File: config.mk
export PLATFORM = asap7
export DESIGN_NAME = diff_seq_ctrl
export DESIGN_NICKNAME = d
export VERILOG_FILES = /design/src/rtl/kgp_diff_pkg.sv /design/src/rtl/diff_chunk_pe.sv /design/src/rtl/diff_seq_ctrl.sv
export SDC_FILE = /design/constraint.sdc
export NUM_CORES = 1
export LEC_CHECK = 0
export BUFFER_PORTS_ARGS = -buffer_cell BUFx2_ASAP7_75t_R
export CAP_MARGIN = 15
export CORE_MARGIN = 1
export CORE_UTILIZATION = 46
export CORNER = BC
export CTS_CLUSTER_DIAMETER = 25
export DETAILED_ROUTE_END_ITERATION = 10
export HOLD_SLACK_MARGIN = 2.0
export PLACE_DENSITY = 0.8
export SLEW_MARGIN = 10
export SYNTH_ARGS = -nofsm -noshare
export SYNTH_HDL_FRONTEND = slang
export SYNTH_SLANG_ARGS = --single-unit
File: constraint.sdc
# times in ps, capacitances in fF
create_clock -name clk -period 170 [get_ports clk]
set_input_delay 8.5 -clock clk [delete_from_list [all_inputs] [get_ports clk]]
set_output_delay 8.5 -clock clk [all_outputs]
set_load 1 [all_outputs]
File: src/rtl/kgp_diff_pkg.sv
// Shared definitions for the KGP-RISC diff engine controller:
// FSM encoding, requester IDs and default geometry.
package kgp_diff_pkg;

    typedef enum logic [1:0] {
        S_IDLE = 2'd0,
        S_SCAN = 2'd1,
        S_DONE = 2'd2
    } state_t;

    localparam logic REQ_ALU = 1'b0;
    localparam logic REQ_DBG = 1'b1;

    localparam int DEF_WIDTH = 32;
    localparam int DEF_STEP  = 4;
    localparam int DEF_IDX_W = 6;

endpackage

File: src/rtl/diff_chunk_pe.sv
// Lowest-set-bit priority encoder over one STEP-bit chunk of the xor word.
module diff_chunk_pe #(
    parameter int STEP  = 4,
    parameter int POS_W = (STEP > 1) ? $clog2(STEP) : 1
) (
    input  logic [STEP-1:0]  bits,
    output logic             found,
    output logic [POS_W-1:0] pos
);

    always_comb begin
        found = |bits;
        pos   = '0;
        // Scan downwards so the lowest set bit is the last one written.
        for (int i = STEP - 1; i >= 0; i--) begin
            if (bits[i]) begin
                pos = POS_W'(i);
            end
        end
    end

endmodule

File: src/rtl/diff_seq_ctrl.sv
// Round-robin shared iterative diff engine: reports the lowest bit index
// where rs and rt differ (WIDTH when equal), scanning STEP bits per cycle.
module diff_seq_ctrl
    import kgp_diff_pkg::*;
#(
    parameter int WIDTH = DEF_WIDTH,
    parameter int STEP  = DEF_STEP,
    parameter int IDX_W = DEF_IDX_W
) (
    input  logic             clk,
    input  logic             rst,
    input  logic             req0_valid,
    output logic             req0_ready,
    input  logic [WIDTH-1:0] req0_rs,
    input  logic [WIDTH-1:0] req0_rt,
    input  logic             req1_valid,
    output logic             req1_ready,
    input  logic [WIDTH-1:0] req1_rs,
    input  logic [WIDTH-1:0] req1_rt,
    output logic             resp_valid,
    input  logic             resp_ready,
    output logic             resp_id,
    output logic [WIDTH-1:0] resp_out
);

    localparam int POS_W = (STEP > 1) ? $clog2(STEP) : 1;

    state_t           state_q, state_d;
    logic [WIDTH-1:0] x_q, x_d;
    logic [IDX_W-1:0] idx_q, idx_d;
    logic             id_q, id_d;
    logic             last_grant_q, last_grant_d;
    logic             resp_valid_q, resp_valid_d;
    logic             resp_id_q, resp_id_d;
    logic [WIDTH-1:0] resp_out_q, resp_out_d;

    logic             grant0, grant1;
    logic             pe_found;
    logic [POS_W-1:0] pe_pos;

    // On contention the requester that did not win last time is granted.
    assign grant0 = req0_valid && (!req1_valid || (last_grant_q == REQ_DBG));
    assign grant1 = req1_valid && (!req0_valid || (last_grant_q == REQ_ALU));

    diff_chunk_pe #(
        .STEP  (STEP),
        .POS_W (POS_W)
    ) u_pe (
        .bits  (x_q[STEP-1:0]),
        .found (pe_found),
        .pos   (pe_pos)
    );

    always_comb begin
        state_d      = state_q;
        x_d          = x_q;
        idx_d        = idx_q;
        id_d         = id_q;
        last_grant_d = last_grant_q;
        resp_valid_d = resp_valid_q;
        resp_id_d    = resp_id_q;
        resp_out_d   = resp_out_q;
        req0_ready   = 1'b0;
        req1_ready   = 1'b0;

        case (state_q)
            S_IDLE: begin
                req0_ready = grant0;
                req1_ready = grant1;
                if (grant0) begin
                    x_d          = req0_rs ^ req0_rt;
                    idx_d        = '0;
                    id_d         = REQ_ALU;
                    last_grant_d = REQ_ALU;
                    state_d      = S_SCAN;
                end else if (grant1) begin
                    x_d          = req1_rs ^ req1_rt;
                    idx_d        = '0;
                    id_d         = REQ_DBG;
                    last_grant_d = REQ_DBG;
                    state_d      = S_SCAN;
                end
            end

            S_SCAN: begin
                if (x_q == '0) begin
                    resp_out_d   = WIDTH'(WIDTH);
                    resp_id_d    = id_q;
                    resp_valid_d = 1'b1;
                    state_d      = S_DONE;
                end else if (pe_found) begin
                    resp_out_d   = WIDTH'(idx_q) + WIDTH'(pe_pos);
                    resp_id_d    = id_q;
                    resp_valid_d = 1'b1;
                    state_d      = S_DONE;
                end else begin
                    // x is nonzero here, so idx stops short of WIDTH.
                    x_d   = x_q >> STEP;
                    idx_d = idx_q + IDX_W'(STEP);
                end
            end

            S_DONE: begin
                if (resp_ready) begin
                    resp_valid_d = 1'b0;
                    state_d      = S_IDLE;
                end
            end

            default: begin
                state_d = S_IDLE;
            end
        endcase
    end

    always_ff @(posedge clk) begin
        if (!rst) begin
            state_q      <= S_IDLE;
            x_q          <= '0;
            idx_q        <= '0;
            id_q         <= 1'b0;
            last_grant_q <= 1'b1;
            resp_valid_q <= 1'b0;
            resp_id_q    <= 1'b0;
            resp_out_q   <= '0;
        end else begin
            state_q      <= state_d;
            x_q          <= x_d;
            idx_q        <= idx_d;
            id_q         <= id_d;
            last_grant_q <= last_grant_d;
            resp_valid_q <= resp_valid_d;
            resp_id_q    <= resp_id_d;
            resp_out_q   <= resp_out_d;
        end
    end

    assign resp_valid = resp_valid_q;
    assign resp_id    = resp_id_q;
    assign resp_out   = resp_out_q;

endmodule
; Yosys cells after proc, flatten, opt, wreduce, memory -nomap -nowiden
; Index checks and enable logic that the tools add are counted.
[classes]
n_addsub = 2
eq_ne = 7
muxes = 32
bitwise = 3
reduce_logical = 18
[op_table]
columns = operator, count
row1 = $mux W32, 6
row2 = $pmux W32 S2, 1
row3 = $xor A32 B32 Y32, 2
row4 = $logic_not A32 Y1, 1
row5 = $mux W6, 4
row6 = $mux W2, 9
row7 = $pmux W6 S2, 1
row8 = $mux W1, 9
row9 = $reduce_bool A2 Y1, 4
row10 = $add A6 B2 Y7, 1
row11 = $add A6 B3 Y6 const B, 1
row12 = $ne A2 B2 Y1 const B, 3
row13 = $ne A3 B3 Y1 const B, 2
row14 = $pmux W2 S3, 1
row15 = $reduce_and A3 Y1, 2
row16 = $reduce_and A2 Y1, 2
row17 = $reduce_and A4 Y1, 1
row18 = $reduce_or A4 Y1, 1
row19 = $eq A2 B1 Y1 const B, 1
row20 = $eq A2 B2 Y1 const B, 1
row21 = $logic_and A1 B1 Y1, 2
row22 = $logic_not A1 Y1, 2
row23 = $logic_not A2 Y1, 1
row24 = $logic_or A1 B1 Y1, 2
row25 = other kinds (2), 2
[totals]
regBits = 76
input_bits = 133
out_inout_bits = 36
wordCells = 70

; Logic depth before layout (Yosys ltp)
; Gate-level depths: netlist of the first run.
[depth]
depth_word = 7
mapped_depth = 8
ltp_nobuf = 5

; By module
; A second synthesis of the first run with hierarchy kept.
[hier_totals]
cells_unflattened = 470
area_unflattened_um2 = 60.580
[by_module_without_submodules]
columns = mod, instances, cells_each, area_per_inst_um2
row1 = diff_seq_ctrl, 1, 464, 60.026
row2 = diff_chunk_pe, 1, 6, 0.554

; Worst setup path after synthesis of the first run
; OpenSTA, ideal clock, no wires.
[synth_path]
path_type = flip-flop to flip-flop
start = register x_q[2]
end = register x_q[1]
setup_ps = 10.1
t_arrival_ps = 184.9
path_slack_ps = -25.0
path_stages_with_launch = 8
n_path_buf = 2
period_less_slack_ps = 195.0
cell_sequence = DFFHQNx1 INVx2 OR4x2 OA21x2 BUFx12f BUFx12f OR4x1 OA211x2
[synth_via]
elab_chain_len = 3
[synth_lines]
columns = element, line_no
row1 = "start, declared", diff_seq_ctrl.sv:29  ; logic [WIDTH-1:0] x_q, x_d;
row2 = "start signal, assigned", diff_seq_ctrl.sv:119  ; x_q <= '0;
row3 = "start signal, assigned", diff_seq_ctrl.sv:128  ; x_q <= x_d;
row4 = $logic_not A32 Y1 / $reduce_or A4 Y1 (equally long branches), "diff_seq_ctrl.sv:86, diff_chunk_pe.sv:12"
row5 = $ne A2 B2 Y1 (no source line), -
row6 = $reduce_and A4 Y1 (no source line) *, -
; Every way passes the cells marked *; elsewhere a longest branch is shown, timed or not.
; A chain may end at the register's enable or synchronous reset.

; Final worst setup path of the first run
[layout_path]
start = register x_q[10]
end = register x_q[31]
[layout_via]
elab_chain_len = 3
[layout_lines]
columns = element, line_no
row1 = $logic_not A32 Y1, diff_seq_ctrl.sv:86  ; if (x_q == '0) begin
row2 = $ne A2 B2 Y1 (no source line), -
row3 = $reduce_and A4 Y1 (no source line), -
; No other way between the ends.

==> results of run 1 <==
[critical path, cell delays in order, from the launching register on]
cell	delay (ps)
DFFHQNx1	43
AND4x1	24
AND4x2	29
AND5x2	35
BUFx6f	19
OA21x2	16
OA21x2	15
[metrics by stage]
| stage | total power (uW) | TNS, ps | cells | utilization (%) |
|---|---|---|---|---|
| after floorplan | 1480 | -730.4 | 483 | - |
| after global placement | 1666 | -832.5 | 683 | 57.61 |
| after detailed placement | 1677 | -867.9 | 683 | 57.61 |
| after CTS | 1976 | -596.6 | 705 | 59.69 |
| after global routing | 2037 | -872.0 | 706 | 59.83 |
| final | 1986 | -734.0 | 706 | 59.83 |
[layer usage]
metal | global-route usage, % | wire [microns]
M7 | 0 | 0
M4 | 4.427 | 186
M6 | 0 | 0
M3 | 18.74 | 632
M5 | 4.103 | 102
M2 | 18.84 | 413
[logic make-up (layout without fill, tap and decap cells)]
logic type             count (synthesis)  count (layout)  share of synthesized area [%]
AO/OA/AOI/OAI                        124             124                          23.81
buffers and inverters                114             257                          13.90
AND/OR/NAND/NOR                      107             107                          18.57
XOR/XNOR                              64              64                          18.46
flip-flops                            48              48                          25.18
other                                  1              26                        0.07868
[sequential cells by signal (all words and copies together), names as in the netlist]
signal and flops:
resp_valid 1, id_q 1, x_q 32, last_grant_q 1
resp_id 1, state_q 2, resp_out 6, idx_q 4
[timing repair]
action / in CTS / in global routing
endpoints found under the hold margin: 3 / 0
setup buffers: 8 / 0
resized for setup: 19 / 4
hold buffers: 2 / 0
gates cloned: 4 / 1
setup endpoints to repair: 47 / 48
pin swaps: 25 / 21
[layout by cell type, fill, tap and decap left out]
cell type	Yosys	layout
BUFx2	54	142
XOR2x2	64	64
OA211x2	61	61
INVx1	48	48
DFFHQNx1	48	48
BUFx3	4	38
AO21x1	39	37
AND3x1	33	33
OR4x1	28	28
TIELOx1	1	26
BUFx6f	0	18
OA21x2	16	16
AND4x1	14	13
AND2x2	13	12
OR2x2	5	5
OR3x1	5	5
BUFx4	0	5
AO33x2	4	4
INVx2	3	3
AO21x2	0	2
NAND2x2	1	2
NOR2x1	2	2
AND5x1	2	2
NAND2x1	2	1
AND4x2	0	1
OR4x2	1	1
AOI21x1	1	1
OAI21x1	1	1
AND5x2	1	1
AND2x4	0	1
AO221x1	1	1
AO32x1	1	1
INVx5	0	1
INVx3	0	1
BUFx4f	1	1
[power groups by stage]
stage                     combinational, uW  clock, uW  sequential (uW)
after global placement                 1010          0              652
after CTS                              1100        243              636
after floorplan                         835          0              645
after detailed placement               1020          0              653
final                                  1100        245              636
after global routing                   1140        253              640
[worst paths after layout]
check                              endpoint  slack, ps
worst max register to register      x_q[31]        -21
worst max-delay path                x_q[31]        -21
worst min register to register  resp_out[3]         52
worst min-delay path             state_q[1]          7
[area by class of cell]
type / instances / share of cell area (%)
multi-input cells: 295 / 47.98
repair buffers: 198 / 23.01
flip-flops and latches: 48 / 19.76
well taps: 80 / 3.294
inverters: 51 / 3.211
tie cells: 26 / 1.606
clock buffers: 6 / 0.8851
clock inverters: 2 / 0.2470
==> metrics.csv, run 1 <==
metric,value,unit
run status,"complete, but fails checks",
failing checks,setup timing,
"antenna viol nets, final",0,
HP Class,input port to flip-flop,
Power Density,28030,nW/um^2
Worst R2R Path Depth,6,
"Clk Latency, worst-skew pair",45,ps
die height,12.99,microns
Storage cell area,14.00,sq um
ys flop type,DFFHQNx1,
num rows,40,
ratio of cells with drive above 1 in the final layout,60.54,%
max-cap violation count,0,
worst clock skew,3.468,ps
fin worst setup slack,-20.72,ps
fin crit period,190.7,ps
Hold Startpoint,resp_ready,
Final setup viols,47,
"count leader, synth",XOR2x2,
switch share,32.86,%
Critical Path Start,x_q[10],
switching pwr,652.6,uW
Starting Density,46.96,%
Syn-to-layout area delta,27.41,%
worst relative slew slack,80.80,%
Final nets,758,
core region area,118.4,sq um
Synth Cell Area,55.59,sq um
fill cell count,610,
grt ovf,0,
crit-path max FO,8,
largest net degree at the start of global routing,31,
n_diodes,0,
DIE WIDTH,12.99,microns
maximum VDD drop,11.38,mV
"flops & latches, synth",48,
Tot GR Track Use,9.389,%
Logic pwr share,55.6,%
cell chosen for the clock root,BUFx4,
Hold Path Stages,5,
Yosys top cell by area,DFFHQNx1,
first-pass GRT wire length,2097,microns
"wirelength, routed",1334,microns
Worst Setup End Kind,flip-flop,
CTS tree,done,
"Seq/Total Area, Yosys",25.18,%
R2R Path Start,x_q[10],
Avg WL per Cell,1.890,microns
number of H-tree levels,2,
# port buffers,142,
CTS sink cnt,48,
area share of the leading cell type in the synthesized netlist,25.18,%
RePlAce Congestion,0.5724,
Final Cell Area,70.83,sq um
Netlist cell types,29,
vias in the first global route,4864,
synth warn,1,
top post-synthesis cells by count,"64 x XOR2x2, 61 x OA211x2, 54 x BUFx2",
Int Pwr,1333,uW
clock slew at reported path FFs,22,ps
Die ar.,168.8,sq um
first-pass detailed-route iteration total,5,
Gate Count Post-Synth,458,
vias,4772,
Max Fclk,5243,MHz
fin. max-slew vios,0,
Crit Path Class,flip-flop to flip-flop,
drt drc,0,
Syn Area/Cell,0.1214,sq um
dpl hpwl,1072,microns
Pleak,0.04885,uW
arrival time at the worst endpoint,227,ps
Worst EP required,207,ps
Area contributors post-synth,"DFFHQNx1 25%, XOR2x2 18%, OA211x2 13%",
worst slew pin tran,61.45,ps
sequential cell fraction of total power,32.0,%
Clk pwr share,12.3,%
area post-placement,68.21,sq um
fin crit share,112.2,%
Ports,169,
final hold viol count,0,
"FFs w/ async S/R, synth",0,%
RSZ-0062 raised after global routing,true,
dpl ws,-23.92,ps
clock buffer depth,2,
area of the multi-input gates,33.99,sq um
DR iter-0 viols,128,
Inserted Clock Buffers,5,
vias per inst,6.759,
hold slack final,7.041,ps
startpoint types,flip-flop,
Note: power is estimated with default switching activity, not from simulation.
==> run 2: changes to the inputs <==
Settings changed: CORE_UTILIZATION 46 to 35, CTS_BUF_LIST from default to BUFx16f_ASAP7_75t_R, PLACE_DENSITY 0.8 to 0.62.
Clock period 170 ps to 235 ps, I/O delays scaled along.
==> run 2 against run 1 <==
The flow now finishes without violations; fmax fell by 12%; worst hold slack improved by 4.2 ps; first-iteration DRC count shrank 3.9%; sequential power shrank 27%; count of clock-buffer cells in the layout fell by 1; sequential cell count is the same; register-to-register slack improved by 40 ps; non-clock buffer count shrank 44; clock skew decreased by 0.26 ps; worst setup slack better by 40 ps; critical path type unchanged.
==> metrics.csv, run 2 (same netlist as run 1, synthesis figures left out) <==
metric,value,unit
"antenna viol nets, final",0,
worst relative slew slack,72.49,%
largest net degree at the start of global routing,36,
core region area,155.6,sq um
arrival time at the worst endpoint,243,ps
Syn-to-layout area delta,20.93,%
DR iter-0 viols,123,
maximum VDD drop,5.396,mV
Top reg by flops,x_q,
vias,4472,
clock buffer depth,2,
fin worst setup slack,19.13,ps
Starting Density,35.73,%
crit-path max FO,33,
fill cell count,805,
DIE WIDTH,14.60,microns
vias per inst,6.635,
CTS tree,done,
fin crit period,215.9,ps
hold slack final,11.21,ps
clock slew at reported path FFs,11,ps
# port buffers,142,
cell chosen for the clock root,BUFx16f,
most frequent cells in the layout,"142 x BUFx2, 64 x XOR2x2, 61 x OA211x2",
fin crit share,91.86,%
n_diodes,0,
dpl hpwl,1042,microns
Worst Setup End Kind,flip-flop,
ratio of cells with drive above 1 in the final layout,56.87,%
first-pass detailed-route iteration total,4,
Setup Buffers After CTS,0,
HP Class,input port to flip-flop,
Power Density,21600,nW/um^2
number of H-tree levels,2,
die height,14.60,microns
RePlAce Congestion,0.5641,
"Clk Latency, worst-skew pair",34,ps
startpoint types,flip-flop,
cts hold-fix bufs,0,
Final setup viols,0,
run status,"complete, no violations",
post-CTS sizing,0,
Final nets,714,
fin. max-slew vios,0,
num rows,46,
dpl ws,18.74,ps
Die ar.,213.2,sq um
first-pass GRT wire length,2044,microns
Tot GR Track Use,7.360,%
Post-Route Setup TNS,0,ps
RSZ-0062 raised after global routing,false,
worst slew pin tran,88.02,ps
CTS sink cnt,48,
"wirelength, routed",1303,microns
Storage cell area,14.00,sq um
final hold viol count,0,
grt ovf,0,
Pleak,0.04506,uW
Util after Layout,43.21,%
Crit Path Class,flip-flop to flip-flop,
vias in the first global route,4622,
Max Fclk,4632,MHz
drt drc,0,
max FFs per register,32,
Ports,169,
max-cap violation count,0,
worst clock skew,3.209,ps
Avg WL per Cell,1.933,microns
"most common cell after layout, fill and taps aside",BUFx2,
Inserted Clock Buffers,5,
Worst EP required,262,ps
area of the multi-input gates,33.83,sq um
## run 2: cell types whose count changed in the layout (fill, tap and decap cells not counted), moves of 2 or more
| cell | delta |
|---|---|
| BUFx3 | -28 |
| BUFx6f | -16 |
| BUFx16f | +5 |
| BUFx4 | -5 |
| AO21x1 | +2 |
| AO21x2 | -2 |
| INVx2 | +2 |
## run 2: layer usage
layer,global-route usage [%],share of wire [%],vias up,routed length (microns)
M7,0,0,-,0
M6,0,0,0,0
M5,3.975,9.1,0,119
M4,3.047,10,98,133
M3,13.95,45,304,584
M2,15.15,36,2258,465
M1,-,-,1812,-
## run 2: area by class of cell
type	count	share of cell area, %
tie cells	26	1.692
well taps	92	3.990
clock buffers	5	2.386
flip-flops and latches	48	20.82
inverters	51	3.383
repair buffers	154	17.13
multi-input cells	295	50.31
clock inverters	3	0.2819
## run 2: worst max-delay path, cell delays in order (launching register included)
cell      delay, ps
DFFHQNx1         42
INVx2            10
OR4x2            40
OA21x2           50
BUFx3            29
OA21x2           18
OA21x2           16
## run 2: through the flow
stage	instances	power [uW]	area [sq um]
2_1_floorplan	483	1070	56.69
3_3_place_gp	666	1133	65.44
3_5_place_dp	666	1137	65.44
4_1_cts	674	1456	67.23
5_1_grt	674	1498	67.23
6_report	674	1452	67.23
## run 2: path summary, 6_finish.rpt
path	start	endpoint	slack (ps)	cells after the start
worst max register to register	x_q[3]	x_q[28]	19	6
worst min-delay path	resp_ready	state_q[1]	11	4
worst max-delay path	x_q[3]	x_q[28]	19	6
worst min register to register	resp_out[3]	resp_out[3]	50	2
## run 2: power breakdown
part / internal [uW] / switching (uW) / total, uW / leakage (uW)
registers: 425 / 40.2 / 465 / 0.00773
clock network: 199 / 125 / 323 / 0.00174
logic: 374 / 290 / 664 / 0.0356
total: 997 / 455 / 1450 / 0.0451
==> run 3: changes to the inputs <==
Settings changed: CORE_UTILIZATION 35 to 55, PLACE_DENSITY 0.62 to 0.89.
==> run 3 against run 2 <==
Die area decreased by 32%; clock power about the same; sequential cell count unchanged; cell count decreased by 2.7%; sequential share of layout area increased by 0.073 points; via count increased by 3.2%; non-clock buffer count increased by 2; wire length decreased by 3.1%; combinational power increased by 2%.
==> metrics.csv, run 3 (same netlist as run 1, synthesis figures left out) <==
metric,value,unit
run status,"complete, no violations",
Final Cell Area,67.00,sq um
Max Fclk,4699,MHz
clock slew at reported path FFs,10,ps
core region area,97.10,sq um
vias in the first global route,4609,
switching pwr,459.3,uW
# port buffers,142,
Inserted Clock Buffers,5,
post-CTS sizing,0,
worst clock skew,2.875,ps
largest net degree at the start of global routing,54,
area post-placement,65.20,sq um
total power,1464,uW
Worst Setup End Kind,flip-flop,
Die ar.,145.3,sq um
arrival time at the worst endpoint,234,ps
most frequent cells in the layout,"142 x BUFx2, 64 x XOR2x2, 61 x OA211x2",
"most common cell after layout, fill and taps aside",BUFx2,
vias per inst,7.038,
num rows,36,
n_diodes,0,
Final setup viols,0,
HP Class,input port to flip-flop,
Ports,169,
"antenna viol nets, final",0,
fin. max-slew vios,0,
Worst R2R Path Depth,6,
cts hold-fix bufs,0,
dpl hpwl,1014,microns
Clk pwr share,21.9,%
cell chosen for the clock root,BUFx16f,
M3 WL post-DR,598,microns
worst relative slew slack,61.24,%
die height,12.05,microns
crit-path max FO,25,
Int Pwr,1004,uW
first-pass detailed-route iteration total,3,
first-pass GRT wire length,2024,microns
RePlAce Congestion,0.5588,
Avg WL per Cell,1.924,microns
DIE WIDTH,12.05,microns
"wirelength, routed",1262,microns
CTS tree,done,
ratio of cells with drive above 1 in the final layout,57.02,%
M4 wire length,164,microns
Syn-to-layout area delta,20.51,%
Post-Route Setup TNS,0,ps
worst slew pin tran,124.0,ps
CTS sink cnt,48,
number of H-tree levels,2,
Setup Buffers After CTS,0,
max-cap violation count,0,
maximum VDD drop,8.776,mV
Starting Density,57.25,%
fin crit period,212.8,ps
Hold Path Stages,4,
switch share,31.38,%
Logic pwr share,46.3,%
Top reg by flops,x_q,
drt drc,0,
sequential cell fraction of total power,31.7,%
R2R Path Start,x_q[2],
Worst EP required,257,ps
M2 Wirelength,398,microns
Crit Path Class,flip-flop to flip-flop,
"Clk Latency, worst-skew pair",32,ps
DR iter-0 viols,134,
RSZ-0062 raised after global routing,false,
Final nets,716,
Pleak,0.04554,uW
Power Density,21850,nW/um^2
startpoint types,flip-flop,
max FFs per register,32,
Hold Startpoint,resp_ready,
final hold viol count,0,
Critical Path Start,x_q[2],
vias,4617,
Tot GR Track Use,10.34,%
clock buffer depth,2,
grt ovf,0,
fin crit share,90.56,%
==> run 3: worst paths after layout <==
path / end / slack (ps)
setup / recovery: x_q[12] / 22
hold / removal: state_q[1] / 13
setup reg to reg: x_q[12] / 22
hold reg to reg: resp_out[4] / 50
==> run 3: power groups by stage <==
stage	Sequential (uW)	Clock, uW	Combinational [uW]
2_1_floorplan	467	0	603
3_3_place_gp	471	0	662
3_5_place_dp	472	0	669
4_1_cts	465	320	673
5_1_grt	468	329	702
6_report	465	321	678
==> run 3: cell type report <==
cell class | count | area, sq um
Sequential cell | 48 | 14.00
Clock inverter | 3 | 0.1895
Multi-Input combinational cell | 295 | 33.83
Clock buffer | 5 | 1.604
Inverter | 51 | 2.274
Tap cell | 72 | 2.100
Tie cell | 26 | 1.137
Timing Repair Buffer | 156 | 11.87
Fill cell | 491 | 30.11
==> run 3: per-layer routing <==
| layer | share of wire (%) | GRT usage [%] | vias to the layer above |
|---|---|---|---|
| M7 | 0 | 0 | - |
| M6 | 0 | 0 | 0 |
| M5 | 8.0 | 5.191 | 0 |
| M4 | 13 | 4.317 | 101 |
| M3 | 47 | 20.63 | 397 |
| M2 | 32 | 20.49 | 2303 |
| M1 | - | - | 1816 |
==> run 3: worst max-delay path: stages (launching register included) <==
cell      delay [ps]
DFFHQNx1          44
INVx2             11
OR4x2             41
AOI21x1           24
AO21x1            29
BUFx6f            24
OA211x2           24
==> run 3: stage by stage <==
| stage | hold slack, ps | utilization (%) | worst slack [ps] | std cells |
|---|---|---|---|---|
| after floorplan | 26.84 | - | 40.04 | 483 |
| after global placement | 46.27 | 67.15 | 29.87 | 648 |
| after detailed placement | 46.73 | 67.15 | 28.59 | 648 |
| after CTS | 12.73 | 68.99 | 29.01 | 656 |
| after global routing | 13.77 | 68.99 | 20.32 | 656 |
| final | 12.59 | 68.99 | 22.19 | 656 |
